$ cat src/rtl/fifos_salida_pkg.sv
// fifos_salida_pkg
//   Shared constants and helpers for the output FIFO bank.
//   N_FIFOS        : number of FIFOs in the bank
//   DEST_W         : width of the destination field at the top of each word
//   DATA_W_DEF     : default word width
//   DEPTH_DEF      : default entries per FIFO
//   ptr_w(depth)   : read/write pointer width for a FIFO of the given depth
package fifos_salida_pkg;

   localparam int N_FIFOS    = 4;
   localparam int DEST_W     = 2;
   localparam int DATA_W_DEF = 6;
   localparam int DEPTH_DEF  = 4;

   // Pointer width is log2(depth); a depth below 2 still gets one bit.
   function automatic int ptr_w(input int depth);
      return (depth < 2) ? 1 : $clog2(depth);
   endfunction

endpackage

$ cat src/rtl/fifos_salida_fifo_simple.sv
// fifo_simple
//   One synchronous FIFO with a registered read port (latency 1).
//   Ports:
//     clk, rst     : clock, asynchronous active-high reset
//     push_i       : write request; accepted when not full or popped same cycle
//     pop_i        : read request; accepted only when not empty
//     data_i       : write data
//     data_o       : registered read data, holds its value between pops
//     valid_o      : high for one cycle when data_o holds a freshly popped word
//     pop_ok_o     : combinational accepted-pop strobe
//     overflow_o   : push dropped because the FIFO is full and not popping
//     count_o      : registered occupancy, 0..DEPTH
//     empty_o      : count == 0
//     full_o       : count == DEPTH
module fifo_simple
   import fifos_salida_pkg::*;
#(
   parameter int DATA_W = DATA_W_DEF,
   parameter int DEPTH  = DEPTH_DEF,
   localparam int PW    = ptr_w(DEPTH),
   localparam int CW    = PW + 1
) (
   input  logic              clk,
   input  logic              rst,
   input  logic              push_i,
   input  logic              pop_i,
   input  logic [DATA_W-1:0] data_i,
   output logic [DATA_W-1:0] data_o,
   output logic              valid_o,
   output logic              pop_ok_o,
   output logic              overflow_o,
   output logic [CW-1:0]     count_o,
   output logic              empty_o,
   output logic              full_o
);

   logic [DATA_W-1:0] mem_q [DEPTH];
   logic [PW-1:0]     wr_ptr_q, wr_ptr_d;
   logic [PW-1:0]     rd_ptr_q, rd_ptr_d;
   logic [CW-1:0]     cnt_q, cnt_d;
   logic [DATA_W-1:0] data_q, data_d;
   logic              valid_q, valid_d;
   logic              push_ok;

   assign empty_o  = (cnt_q == '0);
   assign full_o   = (cnt_q == CW'(DEPTH));
   assign count_o  = cnt_q;
   assign data_o   = data_q;
   assign valid_o  = valid_q;

   // No fall-through: a pop needs a word already stored before this edge.
   assign pop_ok_o   = pop_i & ~empty_o;
   // A full FIFO still takes a push when the same cycle frees a slot.
   assign push_ok    = push_i & (~full_o | pop_ok_o);
   assign overflow_o = push_i & full_o & ~pop_ok_o;

   always_comb begin
      wr_ptr_d = wr_ptr_q;
      rd_ptr_d = rd_ptr_q;
      cnt_d    = cnt_q;
      data_d   = data_q;
      valid_d  = 1'b0;
      if (push_ok) begin
         // Pointers are PW bits wide, so the increment wraps modulo DEPTH.
         wr_ptr_d = wr_ptr_q + PW'(1);
      end
      if (pop_ok_o) begin
         rd_ptr_d = rd_ptr_q + PW'(1);
         data_d   = mem_q[rd_ptr_q];
         valid_d  = 1'b1;
      end
      case ({push_ok, pop_ok_o})
         2'b10:   cnt_d = cnt_q + CW'(1);
         2'b01:   cnt_d = cnt_q - CW'(1);
         default: cnt_d = cnt_q;
      endcase
   end

   always_ff @(posedge clk or posedge rst) begin
      if (rst) begin
         wr_ptr_q <= '0;
         rd_ptr_q <= '0;
         cnt_q    <= '0;
         data_q   <= '0;
         valid_q  <= 1'b0;
      end else begin
         wr_ptr_q <= wr_ptr_d;
         rd_ptr_q <= rd_ptr_d;
         cnt_q    <= cnt_d;
         data_q   <= data_d;
         valid_q  <= valid_d;
      end
   end

   // Storage carries no reset; its contents are meaningless while count is 0.
   // On a full push+pop the write lands on the slot being read; the read
   // above samples the old word because mem_q updates only after the edge.
   always_ff @(posedge clk) begin
      if (push_ok) begin
         mem_q[wr_ptr_q] <= data_i;
      end
   end

endmodule

$ cat src/rtl/fifos_salida.sv
// fifos_salida
//   Output FIFO bank: four independent FIFOs behind one routed write port.
//   The destination FIFO is data_in[DATA_W-1:DATA_W-2]; the whole word,
//   destination bits included, is stored.
//   Optional build macro: FIFOS_SALIDA_PAUSE_EN adds a registered pause output.
//   Ports:
//     clk, rst                   : clock, asynchronous active-high reset
//     push, data_in              : routed write port
//     pop[3:0]                   : per-FIFO read request
//     data_out_0..data_out_3     : registered read data per FIFO
//     valid_out[3:0]             : read data valid strobes
//     pop_ok[3:0]                : accepted pops, combinational
//     empty/full[3:0]            : occupancy flags
//     almost_empty/almost_full   : threshold flags (count <= AE_TH, >= AF_TH)
//     error                      : sticky overflow flag
//     pause (optional)           : high while any FIFO was almost full last cycle
//
// Read handshake: pop[i] is a request, not a held valid. It is accepted in a
// cycle only when FIFO i is not empty (pop_ok[i]=1); an accepted pop at edge N
// shows the head word on data_out_i with valid_out[i]=1 for exactly the cycle
// after edge N. A refused pop has no effect and produces no valid.
module fifos_salida
   import fifos_salida_pkg::*;
#(
   parameter int DATA_W = DATA_W_DEF,
   parameter int DEPTH  = DEPTH_DEF,
   parameter int AF_TH  = 3,
   parameter int AE_TH  = 1
) (
   input  logic              clk,
   input  logic              rst,
   input  logic              push,
   input  logic [DATA_W-1:0] data_in,
   input  logic [3:0]        pop,
   output logic [DATA_W-1:0] data_out_0,
   output logic [DATA_W-1:0] data_out_1,
   output logic [DATA_W-1:0] data_out_2,
   output logic [DATA_W-1:0] data_out_3,
   output logic [3:0]        valid_out,
   output logic [3:0]        pop_ok,
   output logic [3:0]        empty,
   output logic [3:0]        full,
   output logic [3:0]        almost_empty,
   output logic [3:0]        almost_full,
   output logic              error
`ifdef FIFOS_SALIDA_PAUSE_EN
   ,
   output logic              pause
`endif
);

   localparam int CW = ptr_w(DEPTH) + 1;

   logic [DEST_W-1:0] dest;
   logic [3:0]        push_vec;
   logic [3:0]        ovf;
   logic [DATA_W-1:0] dout [N_FIFOS];
   logic [CW-1:0]     cnt  [N_FIFOS];
   logic              error_q, error_d;

   assign dest = data_in[DATA_W-1 -: DEST_W];

   for (genvar g = 0; g < N_FIFOS; g++) begin : g_fifo
      // Exactly one FIFO sees the push, selected by the destination field.
      assign push_vec[g] = push & (dest == DEST_W'(g));

      fifo_simple #(
         .DATA_W (DATA_W),
         .DEPTH  (DEPTH)
      ) u_fifo (
         .clk        (clk),
         .rst        (rst),
         .push_i     (push_vec[g]),
         .pop_i      (pop[g]),
         .data_i     (data_in),
         .data_o     (dout[g]),
         .valid_o    (valid_out[g]),
         .pop_ok_o   (pop_ok[g]),
         .overflow_o (ovf[g]),
         .count_o    (cnt[g]),
         .empty_o    (empty[g]),
         .full_o     (full[g])
      );

      assign almost_empty[g] = (cnt[g] <= CW'(AE_TH));
      assign almost_full[g]  = (cnt[g] >= CW'(AF_TH));
   end

   assign data_out_0 = dout[0];
   assign data_out_1 = dout[1];
   assign data_out_2 = dout[2];
   assign data_out_3 = dout[3];

   // Overflow is sticky: once a word is dropped only reset clears the flag.
   assign error_d = error_q | (|ovf);
   assign error   = error_q;

   always_ff @(posedge clk or posedge rst) begin
      if (rst) begin
         error_q <= 1'b0;
      end else begin
         error_q <= error_d;
      end
   end

`ifdef FIFOS_SALIDA_PAUSE_EN
   logic pause_q, pause_d;

   // Registered, so pause trails almost_full by one cycle in both directions.
   assign pause_d = |almost_full;
   assign pause   = pause_q;

   always_ff @(posedge clk or posedge rst) begin
      if (rst) begin
         pause_q <= 1'b0;
      end else begin
         pause_q <= pause_d;
      end
   end
`endif

endmodule

$ cat config.mk
export PLATFORM = ihp-sg13g2
export DESIGN_NAME = fifos_salida
export DESIGN_NICKNAME = d
export VERILOG_FILES = /design/src/rtl/fifos_salida_pkg.sv /design/src/rtl/fifos_salida_fifo_simple.sv /design/src/rtl/fifos_salida.sv
export SDC_FILE = /design/constraint.sdc
export NUM_CORES = 1
export LEC_CHECK = 0
export BUFFER_PORTS_ARGS = -buffer_cell sg13g2_buf_4
export CAP_MARGIN = 0
export CORE_MARGIN = 25
export CORE_UTILIZATION = 55
export DETAILED_ROUTE_END_ITERATION = 10
export GPL_TIMING_DRIVEN = 0
export PLACE_DENSITY = 0.81
export SKIP_CTS_REPAIR_TIMING = 1
export SLEW_MARGIN = 20
export SYNTH_ARGS = -nofsm -noshare
export SYNTH_HDL_FRONTEND = slang
export SYNTH_SLANG_ARGS = --single-unit
$ cat constraint.sdc
create_clock -name clk -period 2.2 [get_ports clk]
set_input_delay 0.22 -clock clk [delete_from_list [all_inputs] [get_ports clk]]
set_output_delay 0.22 -clock clk [all_outputs]
set_load 0.02 [all_outputs]
==> impl_summary.txt, run 1 <==
----------------------------------------------------
[Outcome]
  Outcome ... finished with violations
  Violated checks ... max-fanout violations

[Pwr]
  Largest vdd supply drop ... 6.75 mV
  Total power ... 10700 µW
  Power density cells ... 666 mW/mm²
  Leakage power total ... 0.582 µW

[Global route]
  First-pass GRT wire length ... 34200 µm
  Total Routing Usage GR ... 7.12%
  Via count of the first global-routing pass ... 4963
  Number of antenna violations at the first check in global routing ... 0
  Largest net degree at the start of global routing ... 17
  Aggregate global routing overflow ... 0

[Critical path]
  Logic depth of the worst setup path including buffers ... 8
  Origin of the worst setup path ... g_fifo[3].u_fifo.count_o[1]$_DFFE_PP0P_
  Max incr delay on CP ... 0.20 ns
  Crit-path max FO ... 8
  Setup slack, reg-to-reg ... 0.88 ns
  Critical Path AT ... 1.51 ns
  Slowest stage cell on the critical path ... buf_1
  Most numerous cell on the critical path ... buf_1
  Ordered cell list for the critical path ... buf_1 > buf_1 > nor3_1 > nor2b_1 > buf_2 > buf_1 > buf_1 > buf_4
  Buffers and inverters on the worst path ... 6
  Reg2Reg Depth ... 8
  Startpoint class of the critical path ... register
  CP Data Required Time ... 1.98 ns
  Element type at the critical path end ... output port
  Kind of critical path ... reg -> out
  Capture instance of the worst register-to-register path ... g_fifo[1].u_fifo.rd_ptr_q[1]$_DFFE_PP0P_
  Kind of cell adding the most delay to the critical path ... buffers and inverters
  Worst setup path end ... pop_ok[3]
  Beginning of the worst register-to-register path ... g_fifo[1].u_fifo.count_o[1]$_DFFE_PP0P_

[Finish]
  Share of post-route cells with drive strength above 1 ... 19.4%
  Final antenna diode count ... 0
  Area growth from synthesis to layout ... 24.7%
  Fillers ... 931
  Net count reported at finish ... 790
  Fin util ... 69.9%

[Floorplan]
  Total number of tap cells ... 0
  Placeable core region ... 0.0231 mm²
  Number of placement rows ... 40
  Starting density of the core ... 56.0%
  Overall die height ... 203 µm
  Number of top-level pins ... 62
  Total die area ... 0.0413 mm²
  X dimension of the die ... 203 µm

[Timing]
  Accumulated negative setup slack ... 0 ns
  RSZ-0062 raised after global routing ... no
  Clock skew after layout ... 0.00488 ns
  Number of max-fanout violations in the final report ... 1
  Number of pins exceeding their max-slew limit in the final report ... 0
  Worst Setup Slack, final ... 0.470 ns
  Worst hold slack ... 0.0592 ns
  Maximum achievable frequency ... 578 MHz
  Max_slew headroom ... 82.5%
  Total setup violations reported at the end of the flow ... 0
  Ratio of final minimum period to clock period ... 78.6%
  Final critical path time including I/O delays and setup ... 1.73 ns
  Slew @ Worst Pin ... 0.440 ns
  Final Hold Viols ... 0

[Synth]
  Syn Area/Cell ... 23.5 µm²
  Yosys warning count ... 1
  Area contributors post-synth ... dfrbpq_1 (58%), mux2_1 (13%), mux4_1 (7.1%)
  Synthesized flop and latch total ... 153
  Register area share after synthesis ... 58.0%
  Number of distinct library cell variants in the gate-level netlist after synthesis ... 37
  Share of the synthesized area in the top cell type ... 58.0%
  Leading area contributor after synthesis ... dfrbpq_1
  Post-Synthesis Cells ... 549
  Post-Syn Area ... 0.0129 mm²

[Clock network]
  Number of clock sinks ... 153
  Clk Tree Root Cell ... buf_8
  TritonCTS clock tree ... built
  H-tree depth ... 5
  TritonCTS buffer count ... 49
  Worst-Skew Late Latency ... 0.37 ns
  Clock tree buffer depth ... 3
  Reg clk slew, reported paths ... 0.03 ns

[Drt]
  Number of vias after detailed routing ... 4563
  Number of remaining DRC errors ... 0
  Routed Antenna Nets ... 0
  Routed WL ... 21800 µm
  Detail-routed net length per standard cell ... 27.9 µm
  Via count normalized by instance count ... 5.84
  Drt first-iter violations ... 298
  Detailed Routing Iterations Pass 1 ... 4

[Worst hold path]
  HP Class ... in -> reg
  Startpoint of the worst hold path ... data_in[3]

[Place]
  Quantity of I/O buffers inserted on ports ... 51
  Final estimated routing congestion in global placement ... 0.520
  Minimum setup slack after placement ... 0.607 ns
  Detailed placer's ending HPWL ... 16000 µm

[Run]
  Number of max-cap violations ... 0

----------------------------------------------------
per-layer routing:
metal	vias up	track usage [%]	wire, µm	part of all wire (%)
Metal1	2422	-	-	-
Metal2	2076	19.1	12700	58
Metal4	0	0	387	1.8
Metal3	65	10.3	8720	40
Metal5	-	0	0	0
synthesized netlist by cell type, drive strengths merged:
master / number
or3: 5
buf: 70
dlygate4sd2: 1
mux2: 91
nand3: 15
nor4: 1
a221oi: 2
a21oi: 14
nand4: 8
nand2b: 15
nand3b: 8
mux4: 24
nor2: 18
or2: 7
and2: 15
nor3: 11
xnor2: 12
a21o: 7
dfrbpq: 153
nand2: 12
xor2: 4
and3: 7
a22oi: 2
nor2b: 14
o21ai: 17
and4: 2
inv: 13
tiehi: 1
report_power, final:
part	internal [µW]	switching [µW]
clock network	2160	947
logic	1290	803
registers	5170	365
worst register-to-register path: cells and delay by family, from the launching register on:
family	cells	stage delay [ns]
and+or+nand+nor	3	0.43
DFF	1	0.16
xor gates and xnor gates	1	0.09
buffers and inverters	4	0.50
worst min-delay path by stage:
stage / end / slack, ns / depth (start not counted)
after global placement: g_fifo[2].u_fifo.mem_q[2][4]$_DFFE_PP_ / 0.26 / 1
after CTS: g_fifo[2].u_fifo.mem_q[1][3]$_DFFE_PP_ / 0.03 / 2
final: g_fifo[2].u_fifo.mem_q[1][3]$_DFFE_PP_ / 0.06 / 2
after floorplan: g_fifo[0].u_fifo.mem_q[1][4]$_DFFE_PP_ / 0.25 / 1
after detailed placement: g_fifo[0].u_fifo.mem_q[3][4]$_DFFE_PP_ / 0.27 / 1
after global routing: g_fifo[2].u_fifo.mem_q[2][3]$_DFFE_PP_ / 0.04 / 2
through the flow:
stage / area, µm² / instances
after floorplan: 13600 / 644
after global placement: 14400 / 695
after detailed placement: 14600 / 726
after CTS: 16100 / 782
after global routing: 16100 / 782
final: 16100 / 782
cell usage in the layout, fill, tap and decap left out, types with 3 or more instances in the layout:
cell and instances:
a21o_1 7, a21oi_1 11, a21oi_2 3, and2_1 15
and3_1 7, buf_1 59, buf_16 17, buf_2 26
buf_4 59, buf_8 40, dfrbpq_1 153, inv_1 20
mux2_1 91, mux4_1 24, nand2_1 11, nand2b_1 15
nand3_1 15, nand3b_1 8, nand4_1 8, nor2_1 17
nor2b_1 12, nor3_1 9, o21ai_1 17, or2_1 7
or3_1 5, tiehi 96, xnor2_1 12, xor2_1 4
layout make-up:
| type | count | area [µm²] | share of cell area (%) |
|---|---|---|---|
| flip-flops and latches | 153 | 7500 | 46.5 |
| multi-input cells | 311 | 4570 | 28.4 |
| clock buffers | 49 | 1500 | 9.33 |
| repair buffers | 82 | 965 | 5.99 |
| plain buffers | 71 | 780 | 4.84 |
| tie cells | 96 | 697 | 4.32 |
| inverters | 13 | 70.8 | 0.439 |
| clock inverters | 7 | 38.1 | 0.236 |
registers in the layout (all words and copies together), names as in the netlist:
register and flops:
g_fifo.u_fifo.mem_q 96, g_fifo.u_fifo.data_o 24, g_fifo.u_fifo.count_o 12, g_fifo.u_fifo.rd_ptr_q 8, g_fifo.u_fifo.wr_ptr_q 8, g_fifo.u_fifo.valid_o 4
error 1
cell families (layout without fill, tap and decap cells):
logic type,after synthesis,count (layout),share of synthesized area (%)
buffers and inverters,84,222,6.58
DFF,153,153,58.0
muxes,115,115,19.8
xor gates and xnor gates,16,16,1.80
and+or+nand+nor,138,138,10.3
other,1,96,0.0561
AOI/OAI and AO/OA,42,42,3.38
(Power assumes the default switching activity.)
==> run 2, diff against run 1 <==
clock period = 1.75 ns   (was 2.2 ns; I/O delays follow)
==> run 2 against run 1 <==
Compared with the run above: die area stayed put; highest routed layer unchanged; first-iteration DRC count is 16% lower; the run still ends with max-fanout violations unresolved; via count is 0.57% higher.
==> impl_summary.txt, run 2 (synthesized netlist as in run 1, its figures left out) <==
----------------------------------------------------
[Drt]
  Wire length on Metal3 ... 8760 µm (+0.45%)
  Routed Metal2 length ... 12700 µm (-0.16%)
  Drt first-iter violations ... 250 (-16%)
  Detailed Routing Iterations Pass 1 ... 4 (unchanged)
  Via count normalized by instance count ... 5.86 (+0.44%)
  Detail Route Metal4 WL ... 377 µm (-2.6%)
  Routed Antenna Nets ... 0 (unchanged)
  Number of vias after detailed routing ... 4589 (+0.57%)
  Routed WL ... 21800 µm (about the same)
  Number of remaining DRC errors ... 0 (unchanged)
  Detail-routed net length per standard cell ... 27.8 µm (about the same)

[Clock network]
  Clk Tree Root Cell ... buf_8
  Clock tree buffer depth ... 3 (unchanged)
  Reg clk slew, reported paths ... 0.02 ns (about the same)
  Worst-Skew Late Latency ... 0.37 ns (about the same)
  TritonCTS clock tree ... built
  H-tree depth ... 5 (unchanged)
  Number of clock sinks ... 153 (unchanged)
  TritonCTS buffer count ... 49 (unchanged)

[Finish]
  Register with the most flip-flops ... g_fifo.u_fifo.mem_q
  Net count reported at finish ... 791 (+0.13%)
  Final antenna diode count ... 0 (unchanged)
  Fillers ... 931 (unchanged)
  Area growth from synthesis to layout ... 24.9%
  Area taken by flip-flops and latches ... 0.00750 mm² (unchanged)
  Post-layout instance count excluding filler cells ... 783 (+0.13%)
  Most frequent standard cell in the layout excluding fill and tap cells ... dfrbpq_1
  Share of post-route cells with drive strength above 1 ... 19.7% (+0.23 points)
  Flip-flop count of the largest register after layout ... 96 (unchanged)
  Leading cell types in the layout, fill and taps excluded ... dfrbpq_1 (153), tiehi (96), mux2_1 (91)
  Total area of multi-input combinational cells ... 0.00457 mm² (unchanged)

[Global route]
  Total Routing Usage GR ... 7.12% (unchanged)
  Via count of the first global-routing pass ... 4963 (unchanged)
  First-pass GRT wire length ... 34200 µm (unchanged)
  Aggregate global routing overflow ... 0 (unchanged)
  Largest net degree at the start of global routing ... 17 (unchanged)
  Number of antenna violations at the first check in global routing ... 0 (unchanged)

[Timing]
  Ratio of final minimum period to clock period ... 89.5%
  Number of pins exceeding their max-slew limit in the final report ... 0 (unchanged)
  Accumulated negative setup slack ... 0 ns (unchanged)
  Worst Setup Slack, final ... 0.183 ns (-0.287 ns)
  Number of max-fanout violations in the final report ... 1 (unchanged)
  Worst hold slack ... 0.0390 ns (-0.0203 ns)
  Maximum achievable frequency ... 638 MHz
  Slew @ Worst Pin ... 0.440 ns (+0.000194 ns)
  Final Hold Viols ... 0 (unchanged)
  Final critical path time including I/O delays and setup ... 1.57 ns
  Clock skew after layout ... 0.00492 ns (+0.0000404 ns)
  Max_slew headroom ... 82.5% (about the same)
  Total setup violations reported at the end of the flow ... 0 (unchanged)
  RSZ-0062 raised after global routing ... no

[Floorplan]
  Overall die height ... 203 µm (unchanged)
  Number of top-level pins ... 62 (unchanged)
  Total number of tap cells ... 0 (unchanged)
  Total die area ... 0.0413 mm² (unchanged)
  Starting density of the core ... 56.0% (unchanged)
  Placeable core region ... 0.0231 mm² (unchanged)
  Number of placement rows ... 40 (unchanged)
  X dimension of the die ... 203 µm (unchanged)

[Critical path]
  Startpoint class of the critical path ... register
  Crit-path max FO ... 8 (unchanged)
  Kind of critical path ... reg -> out
  Critical Path AT ... 1.39 ns (-0.12 ns)
  Element type at the critical path end ... output port
  CP Data Required Time ... 1.57 ns (-0.41 ns)

[Place]
  Minimum setup slack after placement ... 0.202 ns (-0.405 ns)
  Final estimated routing congestion in global placement ... 0.520 (unchanged)
  Quantity of I/O buffers inserted on ports ... 51 (unchanged)
  Detailed placer's ending HPWL ... 16000 µm (unchanged)
  Number of placed instances with taps included ... 726 (unchanged)

[Worst hold path]
  HP Class ... in -> reg

[Pwr]
  Combinational fraction of design power ... 19.5% (about the same)
  Leakage power total ... 0.581 µW (-0.24%)
  Power density cells ... 836 mW/mm² (+26%)
  Share of total power in sequential cells ... 51.5% (about the same)
  Fraction of power consumed by the clock network ... 29.0% (about the same)
  Largest vdd supply drop ... 8.46 mV (+25%)
  Switching portion of total power ... 19.7% (about the same)
  P_sw ... 2660 µW (+26%)
  Internal power ... 10800 µW (+26%)

[Outcome]
  Outcome ... finished with violations
  Violated checks ... max-fanout violations

[Run]
  Number of max-cap violations ... 0 (unchanged)

----------------------------------------------------
==> run 2: changes by cell type in the layout (fill, tap and decap cells not counted) <==
cell / previous run / this run
buf_2: 26 / 28
dlygate4sd3_1: 0 / 1
buf_1: 59 / 57
==> run 2: per-stage QoR <==
stage / utilization, % / cell area, µm² / total power (µW)
2_1_floorplan: - / 13600 / 8800
4_1_cts: 69.9 / 16100 / 13600
3_3_place_gp: 62.2 / 14400 / 9470
3_5_place_dp: 63.2 / 14600 / 9610
6_report: 69.9 / 16100 / 13500
5_1_grt: 69.9 / 16100 / 14000
==> run 2: worst paths after layout <==
path	start	end	slack, ns	cells past startpoint
worst max-delay path	g_fifo[3].u_fifo.count_o[0]$_DFFE_PP0P_	pop_ok[3]	0.18	8
worst min-delay path	data_in[0]	g_fifo[3].u_fifo.mem_q[3][0]$_DFFE_PP_	0.04	2
worst max register to register	g_fifo[2].u_fifo.count_o[1]$_DFFE_PP0P_	g_fifo[2].u_fifo.rd_ptr_q[1]$_DFFE_PP0P_	0.43	8
worst min register to register	g_fifo[2].u_fifo.mem_q[2][4]$_DFFE_PP_	g_fifo[2].u_fifo.mem_q[2][4]$_DFFE_PP_	0.27	1
max in group asynchronous	rst	g_fifo[0].u_fifo.data_o[2]$_DFFE_PP0P_	0.59	6
min in group asynchronous	rst	g_fifo[1].u_fifo.rd_ptr_q[1]$_DFFE_PP0P_	0.24	3
==> run 2: critical path, stage by stage (launching register included) <==
cell      delay, ns
dfrbpq_1       0.16
buf_1          0.07
buf_1          0.14
nor3_1         0.18
nor2b_1        0.07
buf_2          0.10
buf_2          0.13
buf_1          0.09
buf_4          0.08
==> run 2: layout make-up <==
class	instances	share of cell area (%)
inverter	13	0.438
clock buffer	49	9.32
buffer	71	4.83
tie	96	4.32
multi-input combinational	311	28.3
clock inverter	7	0.236
sequential	153	46.4
timing repair buffer	83	6.10
==> run 2: metal layers <==
layer | global-route usage (%) | share of wire [%] | up-vias
Metal1 | - | - | 2421
Metal2 | 19.1 | 58 | 2105
Metal3 | 10.3 | 40 | 63
Metal4 | 0 | 1.7 | 0
Metal5 | 0 | 0 | -
==> run 2: power groups by stage <==
stage                     Sequential, µW  Clock (µW)  Combinational, µW
after floorplan                     6930           0               1860
after global placement              6920           0               2550
after detailed placement            6990           0               2630
after CTS                           6960        3940               2660
after global routing                7040        4100               2820
final                               6950        3910               2630
